### src/rtl/pipe_mem_stage_pkg.sv
// Shared ISA encodings and pipeline bundle types for the rv32 MEM stage.
package pipe_mem_stage_pkg;

    localparam logic [6:0] OPC_LOAD  = 7'b0000011;
    localparam logic [6:0] OPC_STORE = 7'b0100011;

    localparam logic [2:0] F3_LB  = 3'b000;
    localparam logic [2:0] F3_LH  = 3'b001;
    localparam logic [2:0] F3_LW  = 3'b010;
    localparam logic [2:0] F3_LBU = 3'b100;
    localparam logic [2:0] F3_LHU = 3'b101;

    localparam logic [2:0] F3_SB  = 3'b000;
    localparam logic [2:0] F3_SH  = 3'b001;
    localparam logic [2:0] F3_SW  = 3'b010;

    typedef enum logic [1:0] {
        FAULT_NONE     = 2'd0,
        FAULT_MISALIGN = 2'd1,
        FAULT_BUS      = 2'd2,
        FAULT_TIMEOUT  = 2'd3
    } mem_fault_e;

    typedef enum logic {
        ST_IDLE = 1'b0,
        ST_REQ  = 1'b1
    } mem_state_e;

    typedef struct packed {
        logic       valid;
        logic       mem_en;
        logic       wb_en;
        logic [6:0] opcode;
        logic [2:0] func3;
    } ctrl_t;

    typedef struct packed {
        logic [4:0]  addr;
        logic [31:0] data;
    } reg_t;

    typedef struct packed {
        ctrl_t ctrl;
        reg_t  rs;
        reg_t  rd;
    } ex_mem_t;

    typedef struct packed {
        ctrl_t ctrl;
        reg_t  rd;
    } mem_wb_t;

endpackage

### src/rtl/pipe_mem_stage_lane_align.sv
// Byte-lane steering: store enables/replicated data, load extraction/extension
// and the alignment check for byte, half and word accesses.
module mem_lane_align
    import pipe_mem_stage_pkg::*;
(
    input  logic [2:0]  func3,
    input  logic [1:0]  addr_lo,
    input  logic [31:0] store_data,
    input  logic [31:0] rdata,
    output logic [3:0]  be,
    output logic [31:0] wdata,
    output logic [31:0] load_data,
    output logic        misaligned
);

    logic [7:0]  byte_sel;
    logic [15:0] half_sel;

    always_comb begin
        byte_sel   = rdata[{addr_lo, 3'b000} +: 8];
        half_sel   = rdata[{addr_lo[1], 4'b0000} +: 16];
        be         = 4'b0000;
        wdata      = 32'h0;
        load_data  = rdata;
        // func3[1:0] encodes access size identically for loads and stores
        misaligned = ((func3[1:0] == 2'b01) && addr_lo[0]) ||
                     ((func3[1:0] == 2'b10) && (addr_lo != 2'b00));

        case (func3)
            F3_SB: begin
                be    = 4'b0001 << addr_lo;
                wdata = {4{store_data[7:0]}};
            end
            F3_SH: begin
                be    = 4'b0011 << addr_lo;
                wdata = {2{store_data[15:0]}};
            end
            F3_SW: begin
                be    = 4'b1111;
                wdata = store_data;
            end
            default: ;
        endcase

        case (func3)
            F3_LB:   load_data = {{24{byte_sel[7]}}, byte_sel};
            F3_LBU:  load_data = {24'h0, byte_sel};
            F3_LH:   load_data = {{16{half_sel[15]}}, half_sel};
            F3_LHU:  load_data = {16'h0, half_sel};
            F3_LW:   load_data = rdata;
            default: load_data = rdata;
        endcase
    end

endmodule

### src/rtl/pipe_mem_stage.sv
// rv32 MEM stage: single-outstanding req/ack data-memory access with stall,
// flush/kill handling, timeout abort and fault reporting.
module pipe_mem_stage
    import pipe_mem_stage_pkg::*;
#(
    parameter int AckTimeout   = 255,
    parameter int TimeoutWidth = 16
) (
    input  logic        clk,
    input  logic        rst,
    input  ex_mem_t     ex_mem_i,
    input  logic        flush_i,
    output logic        stall_o,
    output mem_wb_t     mem_wb_o,
    output logic        dmem_req_o,
    output logic        dmem_we_o,
    output logic [31:0] dmem_addr_o,
    output logic [3:0]  dmem_be_o,
    output logic [31:0] dmem_wdata_o,
    input  logic        dmem_ack_i,
    input  logic [31:0] dmem_rdata_i,
    input  logic        dmem_err_i,
    output logic        fault_o,
    output logic [1:0]  fault_cause_o
);

    localparam logic [TimeoutWidth-1:0] TimeoutLast = TimeoutWidth'(AckTimeout - 1);

    mem_state_e            state_q, state_d;
    logic                  req_q, req_d;
    logic                  we_q, we_d;
    logic [31:0]           addr_q, addr_d;
    logic [3:0]            be_q, be_d;
    logic [31:0]           wdata_q, wdata_d;
    logic [TimeoutWidth-1:0] cnt_q, cnt_d;
    logic                  kill_q, kill_d;
    logic                  fault_q, fault_d;
    mem_fault_e            cause_q, cause_d;
    mem_wb_t               mem_wb_q, mem_wb_d;

    logic        is_load, is_store, is_mem_op, timeout;
    logic [3:0]  lane_be;
    logic [31:0] lane_wdata, lane_load;
    logic        lane_misaligned;
    logic        unused_rs_addr;

    assign unused_rs_addr = ^ex_mem_i.rs.addr;

    mem_lane_align u_lane_align (
        .func3      (ex_mem_i.ctrl.func3),
        .addr_lo    (ex_mem_i.rd.data[1:0]),
        .store_data (ex_mem_i.rs.data),
        .rdata      (dmem_rdata_i),
        .be         (lane_be),
        .wdata      (lane_wdata),
        .load_data  (lane_load),
        .misaligned (lane_misaligned)
    );

    assign is_load   = ex_mem_i.ctrl.opcode == OPC_LOAD;
    assign is_store  = ex_mem_i.ctrl.opcode == OPC_STORE;
    assign is_mem_op = ex_mem_i.ctrl.valid & ex_mem_i.ctrl.mem_en & (is_load | is_store);
    assign timeout   = (state_q == ST_REQ) && !dmem_ack_i && (cnt_q == TimeoutLast);

    // Upstream holds ex_mem_i stable during REQ, so it still describes the
    // in-flight access on the ack/abort cycle and is used to build the result.
    always_comb begin
        state_d  = state_q;
        req_d    = req_q;
        we_d     = we_q;
        addr_d   = addr_q;
        be_d     = be_q;
        wdata_d  = wdata_q;
        cnt_d    = cnt_q;
        kill_d   = kill_q;
        fault_d  = 1'b0;
        cause_d  = cause_q;
        mem_wb_d = '0;
        stall_o  = 1'b0;

        case (state_q)
            ST_IDLE: begin
                if (flush_i) begin
                    mem_wb_d = '0;
                end else if (is_mem_op && lane_misaligned) begin
                    mem_wb_d.ctrl       = ex_mem_i.ctrl;
                    mem_wb_d.ctrl.wb_en = 1'b0;
                    mem_wb_d.rd         = ex_mem_i.rd;
                    fault_d             = 1'b1;
                    cause_d             = FAULT_MISALIGN;
                end else if (is_mem_op) begin
                    stall_o = 1'b1;
                    state_d = ST_REQ;
                    req_d   = 1'b1;
                    we_d    = is_store;
                    addr_d  = {ex_mem_i.rd.data[31:2], 2'b00};
                    be_d    = lane_be;
                    wdata_d = lane_wdata;
                    cnt_d   = '0;
                    kill_d  = 1'b0;
                end else begin
                    mem_wb_d.ctrl = ex_mem_i.ctrl;
                    mem_wb_d.rd   = ex_mem_i.rd;
                end
            end
            ST_REQ: begin
                stall_o = !(dmem_ack_i || timeout);
                if (dmem_ack_i || timeout) begin
                    state_d = ST_IDLE;
                    req_d   = 1'b0;
                    kill_d  = 1'b0;
                    if (!(kill_q || flush_i)) begin
                        mem_wb_d.ctrl = ex_mem_i.ctrl;
                        mem_wb_d.rd   = ex_mem_i.rd;
                        if (timeout) begin
                            mem_wb_d.ctrl.wb_en = 1'b0;
                            fault_d             = 1'b1;
                            cause_d             = FAULT_TIMEOUT;
                        end else if (dmem_err_i) begin
                            mem_wb_d.ctrl.wb_en = 1'b0;
                            fault_d             = 1'b1;
                            cause_d             = FAULT_BUS;
                        end else if (we_q) begin
                            mem_wb_d.ctrl.wb_en = 1'b0;
                        end else begin
                            mem_wb_d.rd.data = lane_load;
                        end
                    end
                end else begin
                    cnt_d = cnt_q + 1'b1;
                    if (flush_i) begin
                        kill_d = 1'b1;
                    end
                end
            end
            default: state_d = ST_IDLE;
        endcase
    end

    always_ff @(posedge clk or posedge rst) begin
        if (rst) begin
            state_q  <= ST_IDLE;
            req_q    <= 1'b0;
            we_q     <= 1'b0;
            addr_q   <= 32'h0;
            be_q     <= 4'h0;
            wdata_q  <= 32'h0;
            cnt_q    <= '0;
            kill_q   <= 1'b0;
            fault_q  <= 1'b0;
            cause_q  <= FAULT_NONE;
            mem_wb_q <= '0;
        end else begin
            state_q  <= state_d;
            req_q    <= req_d;
            we_q     <= we_d;
            addr_q   <= addr_d;
            be_q     <= be_d;
            wdata_q  <= wdata_d;
            cnt_q    <= cnt_d;
            kill_q   <= kill_d;
            fault_q  <= fault_d;
            cause_q  <= cause_d;
            mem_wb_q <= mem_wb_d;
        end
    end

    assign mem_wb_o      = mem_wb_q;
    assign dmem_req_o    = req_q;
    assign dmem_we_o     = we_q;
    assign dmem_addr_o   = addr_q;
    assign dmem_be_o     = be_q;
    assign dmem_wdata_o  = wdata_q;
    assign fault_o       = fault_q;
    assign fault_cause_o = cause_q;

endmodule

### config.mk
export PLATFORM = asap7
export DESIGN_NAME = pipe_mem_stage
export DESIGN_NICKNAME = d
export VERILOG_FILES = /design/src/rtl/pipe_mem_stage_pkg.sv /design/src/rtl/pipe_mem_stage_lane_align.sv /design/src/rtl/pipe_mem_stage.sv
export SDC_FILE = /design/constraint.sdc
export NUM_CORES = 1
export LEC_CHECK = 0
export BUFFER_PORTS_ARGS = -buffer_cell BUFx2_ASAP7_75t_R
export CAP_MARGIN = 30
export CORE_UTILIZATION = 59
export CORNER = WC
export CTS_BUF_LIST = BUFx16f_ASAP7_75t_R
export DETAILED_ROUTE_END_ITERATION = 7
export PLACE_DENSITY = 0.86
export SLEW_MARGIN = 5
export SYNTH_ARGS = -nofsm -noshare
export SYNTH_HDL_FRONTEND = slang
export SYNTH_HIERARCHICAL = 1
export SYNTH_MINIMUM_KEEP_SIZE = 0
export SYNTH_SLANG_ARGS = --single-unit
### constraint.sdc
# times in ps, capacitances in fF
create_clock -name clk -period 1597 [get_ports clk]
set_clock_uncertainty 20 [all_clocks]
set_input_delay 319.4 -clock clk [delete_from_list [all_inputs] [get_ports clk]]
set_output_delay 319.4 -clock clk [all_outputs]
set_load 5 [all_outputs]
==> results.cfg, run 1 <==
[outcome]
status = finished clean

[routing]
wirelength_um = 2870
m3WireLength_um = 1410
wl_m2_um = 888
drc = 0
ant_nets = 0
drtIter0Drc = 345
wire_per_inst_um = 2.14
via_count = 9559
wl_m4_um = 424
drt_pass1_iterations = 4
via_per_inst = 7.14

[logic_synthesis]
synth_ff_type = DFFASRHQNx1
ys_seq_elements = 139
netlist_area_sq_um = 119
avgSynthCellArea_sq_um = 0.135
seq_area_frac_synth = 0.441
ys_async_sr_fraction = 1.00
yosysWarnings = 33
syn_inst = 888
synth_cell_type_count = 41

[power_and_ir_drop]
p_leak_nw = 1630
power_frac_clock = 0.483
power.density_mw_per_mm2 = 1390
p_int_mw = 0.137
comb_power_share = 0.218
swShare = 0.324
p_sw_mw = 0.0665
irDropWorstVdd_mv = 0.816
seq_power_share = 0.299

[clock_network]
cts_root_buffer = BUFx16f
cts_resized = 0
cts_tree = done
hold_buffers = 0
cts_num_sinks = 139
cts_buffer_depth = 2
cts_setup_buffers = 0
cts_max_level = 4
clk_latency_ps = 84
path_clk_slew_ps = 16
numCtsBuffers = 17

[die]
die_area_sq_um = 263
io_pins = 248
die_h_um = 16.2
std_cell_rows = 52
coreArea_sq_um = 199
floorplan.initialDensity = 0.599
fp.dieW_um = 16.2

[place]
gp_congestion = 0.588
dpl-instance-area_sq_um = 141
portBuffers = 240
dp_hpwl_um = 2120

[cells_and_area]
final_common_cell = BUFx2
final_cell_mix = BUFx2 (244), INVx1 (154), DFFASRHQNx1 (139), TIEHIx1 (139), OA21x2 (99)
stdcell_area_sq_um = 148
syn2layout_area_growth_pct = 23.5
drive_gt1_frac = 0.453
nets = 1346
diodes = 0

[worst_setup_path]
slowest_stage = OR4x1
crit_fanout = 37
required_ps = 1258
worst_path_most_repeated_cell = BUFx2
cpPeakStageDelay_ps = 140
path_class = in -> out
cp-end-kind = output port
arrival_ps = 954
crit_chain = BUFx2 -> BUFx2 -> NAND2x1 -> NOR2x1 -> AO21x1 -> OR4x1 -> AND2x2 -> INVx2 -> BUFx2
cp-start-kind = input port
cp_top_family = simple AND/OR/NAND/NOR gates
crit_buf_inv = 4

[sta]
period_share = 0.810
clock.fmax_ghz = 0.773
slew_violations = 0
finalCriticalPeriod_ps = 1293
finalHoldViolations = 0
setup_viol = 0
worstMarginPinSlew_ps = 264
fin_tns_setup_ps = 0
rsz0062_at_grt = false
relSlewSlack = 0.175

[global_route]
grt_pass1_vias = 8781
grt_usage = 0.131
grt_max_degree = 77
overflow = 0
grt_pass1_wl_um = 4430

[run]
max_cap_viol_count = 0

[worst_hold_path]
hold_class = reg -> reg
==> per-layer routing <==
layer	part of all wire	global-route usage	vias up
M2	0.31	0.294	5059
M5	0.050	0.0434	2
M6	0	0	2
M1	-	-	3492
M4	0.15	0.0460	161
M7	0	0	-
M3	0.49	0.262	843
==> Yosys cell counts (2+ instances only) <==
master,n,share of area
OAI21x1,3,0.0029
NAND2x1,45,0.033
OR5x2,2,0.0022
AND2x2,68,0.050
AND5x2,2,0.0049
OAI22x1,3,0.0037
OR4x1,4,0.0034
AND5x1,7,0.0068
BUFx2,54,0.033
AO21x1,53,0.039
OA31x2,2,0.0037
BUFx5,2,0.0020
BUFx4,2,0.0017
AO32x1,12,0.012
AOI21x1,22,0.021
OR5x1,3,0.0029
NOR2x1,15,0.011
OA21x2,99,0.085
INVx1,153,0.056
AO222x2,6,0.0088
OR3x1,11,0.0081
AO221x1,29,0.035
BUFx6f,6,0.0073
AO221x2,17,0.023
OA211x2,9,0.0088
AND4x1,3,0.0026
DFFASRHQNx1,139,0.44
OR2x2,73,0.053
BUFx3,6,0.0044
AO22x1,6,0.0066
AND3x1,21,0.015
NOR3x1,2,0.0027
==> power groups by stage <==
stage	Combinational (mW)	Clock (mW)	Sequential (mW)
detailed placement	0.0444	0	0.0623
finish	0.0448	0.0990	0.0614
global placement	0.0440	0	0.0622
floorplan	0.0329	0	0.0620
CTS	0.0446	0.0994	0.0614
global route	0.0467	0.102	0.0616
==> final timing paths <==
path / slack [ps] / cells after the start / to / from
setup / recovery: 304 / 9 / stall_o / ex_mem_i[75]
min in group asynchronous: 264 / 2 / dmem_wdata_o[10] / rst
hold reg to reg: 85 / 2 / dmem_wdata_o[12] / dmem_wdata_o[12]
hold / removal: 85 / 2 / dmem_wdata_o[12] / dmem_wdata_o[12]
max in group asynchronous: 1030 / 3 / dmem_wdata_o[5] / rst
setup reg to reg: 876 / 5 / dmem_addr_o[13] / state_q
==> layout make-up <==
class,instances,area [sq um]
sequential,139,52.7
multi-input combinational,523,54.2
tie,141,6.17
inverter,154,6.79
timing repair buffer,246,18.0
fill,1063,51.8
clock inverter,15,1.25
tap,104,3.03
clock buffer,17,5.45
==> logic make-up after synthesis <==
kind of cell | share of synthesized area
AOI/OAI and AO/OA | 0.257
and+or+nand+nor | 0.197
buffers and inverters | 0.105
DFF | 0.441
other | 0.000732
==> worst reg2reg max path, stage delays in order (launching register included) <==
cell	delay, ps
DFFASRHQNx1	149
INVx1	129
OR4x1	141
BUFx3	129
OR2x2	83
OA21x2	33
==> flip-flops by register name (all words and copies together) (netlist names) <==
| name | cells |
|---|---|
| dmem_req_o | 1 |
| dmem_be_o | 4 |
| cnt_q | 16 |
| mem_wb_o | 50 |
| dmem_we_o | 1 |
| kill_q | 1 |
| fault_cause_o | 2 |
| dmem_addr_o | 30 |
| fault_o | 1 |
| state_q | 1 |
| dmem_wdata_o | 32 |
==> stage by stage <==
stage | setup slack [ps] | instances | utilization | hold slack, ps | total power, mW
after floorplan | 595 | 1027 | - | 80.7 | 0.0949
after global placement | 316 | 1307 | 0.706 | 83.2 | 0.106
after detailed placement | 311 | 1307 | 0.706 | 85.2 | 0.107
after CTS | 308 | 1339 | 0.740 | 85.3 | 0.205
after global routing | 277 | 1339 | 0.740 | 87.4 | 0.211
final | 304 | 1339 | 0.740 | 85.4 | 0.205
(Power assumes the default switching activity.)
==> run 2: changes to the inputs <==
--- a/config.mk
+++ b/config.mk
@@ -7,11 +7,11 @@
 export LEC_CHECK = 0
 export BUFFER_PORTS_ARGS = -buffer_cell BUFx2_ASAP7_75t_R
 export CAP_MARGIN = 30
-export CORE_UTILIZATION = 59
+export CORE_UTILIZATION = 55
 export CORNER = WC
 export CTS_BUF_LIST = BUFx16f_ASAP7_75t_R
 export DETAILED_ROUTE_END_ITERATION = 7
-export PLACE_DENSITY = 0.86
+export PLACE_DENSITY = 0.81
 export SLEW_MARGIN = 5
 export SYNTH_ARGS = -nofsm -noshare
 export SYNTH_HDL_FRONTEND = slang
==> constraint.sdc (replaced) <==
# times in ps, capacitances in fF
create_clock -name clk -period 1260 [get_ports clk]
set_clock_uncertainty 20 [all_clocks]
set_input_delay 252 -clock clk [delete_from_list [all_inputs] [get_ports clk]]
set_output_delay 252 -clock clk [all_outputs]
set_load 5 [all_outputs]
==> run 2 against run 1 <==
Sequential share of layout area is essentially flat. Largest power group unchanged. Sequential power grew 27%. Via count shrank 2.4%. Non-clock buffer count shrank 1. Critical path depth is the same. Core utilization shrank 5.0 points.
==> results.cfg, run 2 (synthesis results as in run 1) <==
[cells_and_area]
drive_gt1_frac = 0.453
syn2layout_area_growth_pct = 23.6
nets = 1345
largest_register_ffs = 50
final_common_cell = BUFx2
final_cell_mix = BUFx2 (242), INVx1 (154), DFFASRHQNx1 (139), TIEHIx1 (139), OA21x2 (99)
diodes = 0
stdcell_area_sq_um = 148
final_cells = 1342

[sta]
worstMarginPinSlew_ps = 281
finalCriticalPeriod_ps = 1025
clock.fmax_ghz = 0.976
slew_violations = 0
setup_viol = 0
relSlewSlack = 0.122
rsz0062_at_grt = false
period_share = 0.813
finalHoldViolations = 0
fin_tns_setup_ps = 0

[run]
max_cap_viol_count = 0

[global_route]
m4_usage = 0.0414
grt_max_degree = 85
grtUsagem3 = 0.244
grt_usage = 0.123
grt_use_m2 = 0.267
grt_pass1_wl_um = 4430
grt_pass1_vias = 8773
top_usage_layer = M2
overflow = 0

[routing]
wire_per_inst_um = 2.13
drt_pass1_iterations = 4
via_per_inst = 6.95
via_count = 9332
wirelength_um = 2850
ant_nets = 0
drc = 0
drtIter0Drc = 267

[clock_network]
numCtsBuffers = 17
cts_num_sinks = 139
cts_max_level = 4
cts_setup_buffers = 0
cts_root_buffer = BUFx16f
hold_buffers = 0
cts_resized = 0
cts_buffer_depth = 2
path_clk_slew_ps = 17
cts_tree = done
clk_latency_ps = 82

[worst_setup_path]
path_class = in -> out
cp-end-kind = output port
cp-start-kind = input port
crit_fanout = 24
required_ps = 988
arrival_ps = 753

[power_and_ir_drop]
power.density_mw_per_mm2 = 1760
comb_power_share = 0.216
power_frac_clock = 0.485
swShare = 0.325
p_int_mw = 0.174
p_leak_nw = 1630
irDropWorstVdd_mv = 1.06
p_sw_mw = 0.0845
seq_power_share = 0.299

[place]
portBuffers = 240
placed_cells = 1310
gp_congestion = 0.568
dpl-instance-area_sq_um = 141
dp_hpwl_um = 2100

[die]
die_area_sq_um = 280
coreArea_sq_um = 214
floorplan.initialDensity = 0.558
fp.dieW_um = 16.7
die_h_um = 16.7
io_pins = 248
std_cell_rows = 54

[outcome]
status = finished clean

[worst_hold_path]
hold_class = reg -> reg
==> run 2: changes by cell type in the layout (fill, tap and decap cells not counted) <==
cell    delta
BUFx6f     +1
BUFx2      -2
INVx3      -1
INVx4      +1
==> run 2: final timing paths <==
path | startpoint | endpoint | slack, ps | cells after the start
max | ex_mem_i[74] | stall_o | 235 | 9
min | dmem_req_o | dmem_req_o | 83 | 2
max reg2reg | state_q | mem_wb_o[2] | 607 | 5
min reg2reg | dmem_req_o | dmem_req_o | 83 | 2
max in group asynchronous | rst | mem_wb_o[29] | 823 | 3
min in group asynchronous | rst | dmem_wdata_o[10] | 189 | 2
==> run 2: final cells by class <==
type	instances	area [sq um]
inverter	154	6.79
clock buffer	17	5.45
clock inverter	15	1.27
tie	141	6.17
fill	1221	66.4
tap	108	3.15
sequential	139	52.7
multi-input combinational	523	54.2
timing repair buffer	245	18.0
==> run 2: power by group through the flow <==
stage	registers, mW	logic (mW)	clock network, mW
finish	0.0777	0.0562	0.126
global route	0.0780	0.0588	0.130
CTS	0.0778	0.0562	0.127
detailed placement	0.0789	0.0560	0
global placement	0.0788	0.0556	0
floorplan	0.0785	0.0414	0
==> run 2: stage by stage <==
| stage | utilization | setup slack, ps | hold WS [ps] | power (mW) |
|---|---|---|---|---|
| global placement | 0.658 | 245 | 83.3 | 0.134 |
| floorplan | - | 325 | 80.7 | 0.120 |
| global route | 0.690 | 215 | 87.9 | 0.267 |
| detailed placement | 0.658 | 241 | 82.4 | 0.135 |
| finish | 0.690 | 235 | 82.8 | 0.260 |
| CTS | 0.690 | 241 | 83.2 | 0.261 |
==> run 2: critical path: stages <==
cell and delay, ps:
BUFx2 71, INVx1 74, NAND2x1 51, NOR2x1 27, AO21x1 53, OR4x1 69, AND2x2 56, INVx2 35
BUFx2 51
==> run 2: layer usage <==
layer	vias to the layer above	routed length, um
M7	-	0
M6	0	0
M5	2	201
M4	200	348
M3	686	1370
M2	4954	938
M1	3490	-
==> run 3: changes to the inputs <==
==> constraint.sdc (replaced) <==
# times in ps, capacitances in fF
create_clock -name clk -period 988 [get_ports clk]
set_clock_uncertainty 20 [all_clocks]
set_input_delay 197.6 -clock clk [delete_from_list [all_inputs] [get_ports clk]]
set_output_delay 197.6 -clock clk [all_outputs]
set_load 5 [all_outputs]
==> run 3 against run 2 <==
Core utilization hardly changed. First-iteration DRC count is 5.6% higher. Non-clock buffer count increased by 2. Hold slack improved by 0.61 ps. Wire length down 0.18%. Via count is 0.30% higher. Critical path type unchanged. Critical endpoint unchanged.
==> results.cfg, run 3 (synthesis results as in run 1) <==
[die]
die_h_um = 16.7
coreArea_sq_um = 214
die_area_sq_um = 280
fp.dieW_um = 16.7
floorplan.initialDensity = 0.558
std_cell_rows = 54
io_pins = 248

[routing]
ant_nets = 0
drtIter0Drc = 282
wirelength_um = 2850
via_count = 9360
m3WireLength_um = 1370
wire_per_inst_um = 2.12
wl_m4_um = 345
via_per_inst = 6.97
drt_pass1_iterations = 4
wl_m2_um = 943
drc = 0

[global_route]
grt_max_degree = 87
grt_pass1_wl_um = 4400
grt_usage = 0.122
overflow = 0
grt_pass1_vias = 8620

[clock_network]
cts_tree = done
path_clk_slew_ps = 17
hold_buffers = 0
cts_root_buffer = BUFx16f
cts_num_sinks = 139
clk_latency_ps = 83
cts_max_level = 4
cts_buffer_depth = 2
cts_setup_buffers = 0
cts_resized = 0
numCtsBuffers = 17

[worst_hold_path]
hold_class = reg -> reg

[cells_and_area]
fin_util = 0.689
final_cell_mix = BUFx2 (243), INVx1 (153), DFFASRHQNx1 (139), TIEHIx1 (139), OA21x2 (99)
multi_input_area_sq_um = 54.2
nFillCells = 1190
seqCellArea_sq_um = 52.7
diodes = 0
largest_register_ffs = 50
final_cells = 1343
nets = 1347
final_common_cell = BUFx2
drive_gt1_frac = 0.454
stdcell_area_sq_um = 148
syn2layout_area_growth_pct = 23.5

[worst_setup_path]
crit_buf_inv = 4
slowest_stage = OR4x1
crit_fanout = 11
required_ps = 770
cp-end-kind = output port
arrival_ps = 652
worst_path_most_repeated_cell = BUFx2
crit_chain = BUFx2 -> INVx1 -> NAND2x1 -> NOR2x1 -> AO21x1 -> OR4x1 -> AND2x2 -> INVx2 -> BUFx2
cp-start-kind = input port
path_class = in -> out
cp_top_family = simple AND/OR/NAND/NOR gates
cpPeakStageDelay_ps = 92

[power_and_ir_drop]
total_power_mw = 0.326
p_leak_nw = 1630
irDropWorstVdd_mv = 1.22
power.density_mw_per_mm2 = 2210

[place]
dp_hpwl_um = 2100
portBuffers = 240
gp_congestion = 0.565
dpl-instance-area_sq_um = 141
post-place-ws_ps = 126
placed_cells = 1312

[outcome]
status = finished clean

[sta]
worstMarginPinSlew_ps = 260
worst_slack_ps = 118
hold_ws_ps = 83.4
relSlewSlack = 0.187
rsz0062_at_grt = false
fin_tns_setup_ps = 0
clock.fmax_ghz = 1.15
setup_viol = 0
slew_violations = 0
finalHoldViolations = 0
finalCriticalPeriod_ps = 870
period_share = 0.880

[run]
max_cap_viol_count = 0
## run 3: worst reg2reg max path, delay by kind of cell (launching register included)
family | cells | stage delay [ps]
simple gates | 2 | 137
buf+inv | 1 | 126
flops | 1 | 149
compound gates | 2 | 184
## run 3: cell type report
| class | count | area share |
|---|---|---|
| multi-input cells | 523 | 0.367 |
| flip-flops and latches | 139 | 0.357 |
| repair buffers | 247 | 0.123 |
| inverters | 154 | 0.0460 |
| tie cells | 141 | 0.0418 |
| clock buffers | 17 | 0.0369 |
| well taps | 108 | 0.0213 |
| clock inverters | 14 | 0.00701 |
## run 3: layer usage
metal | global-route usage | up-vias | part of all wire
M1 | - | 3493 | -
M2 | 0.268 | 4956 | 0.33
M5 | 0.0516 | 0 | 0.068
M6 | 0 | 0 | 0
M4 | 0.0428 | 181 | 0.12
M3 | 0.240 | 730 | 0.48
M7 | 0 | - | 0
## run 3: final timing paths
check                                   from                to  slack (ps)  depth (start not counted)
worst min-delay path              dmem_req_o        dmem_req_o          83                          2
worst max register to register       state_q       mem_wb_o[9]         334                          5
worst max-delay path            ex_mem_i[74]           stall_o         118                          9
worst min register to register    dmem_req_o        dmem_req_o          83                          2
max in group asynchronous                rst         cnt_q[14]         599                          3
min in group asynchronous                rst  dmem_wdata_o[28]         139                          2
## run 3: power breakdown
part | leakage (nW) | internal, mW | switching, mW
Clock | 135 | 0.0961 | 0.0598
Combinational | 1210 | 0.0290 | 0.0412
Sequential | 279 | 0.0951 | 0.00372
Total | 1630 | 0.220 | 0.105
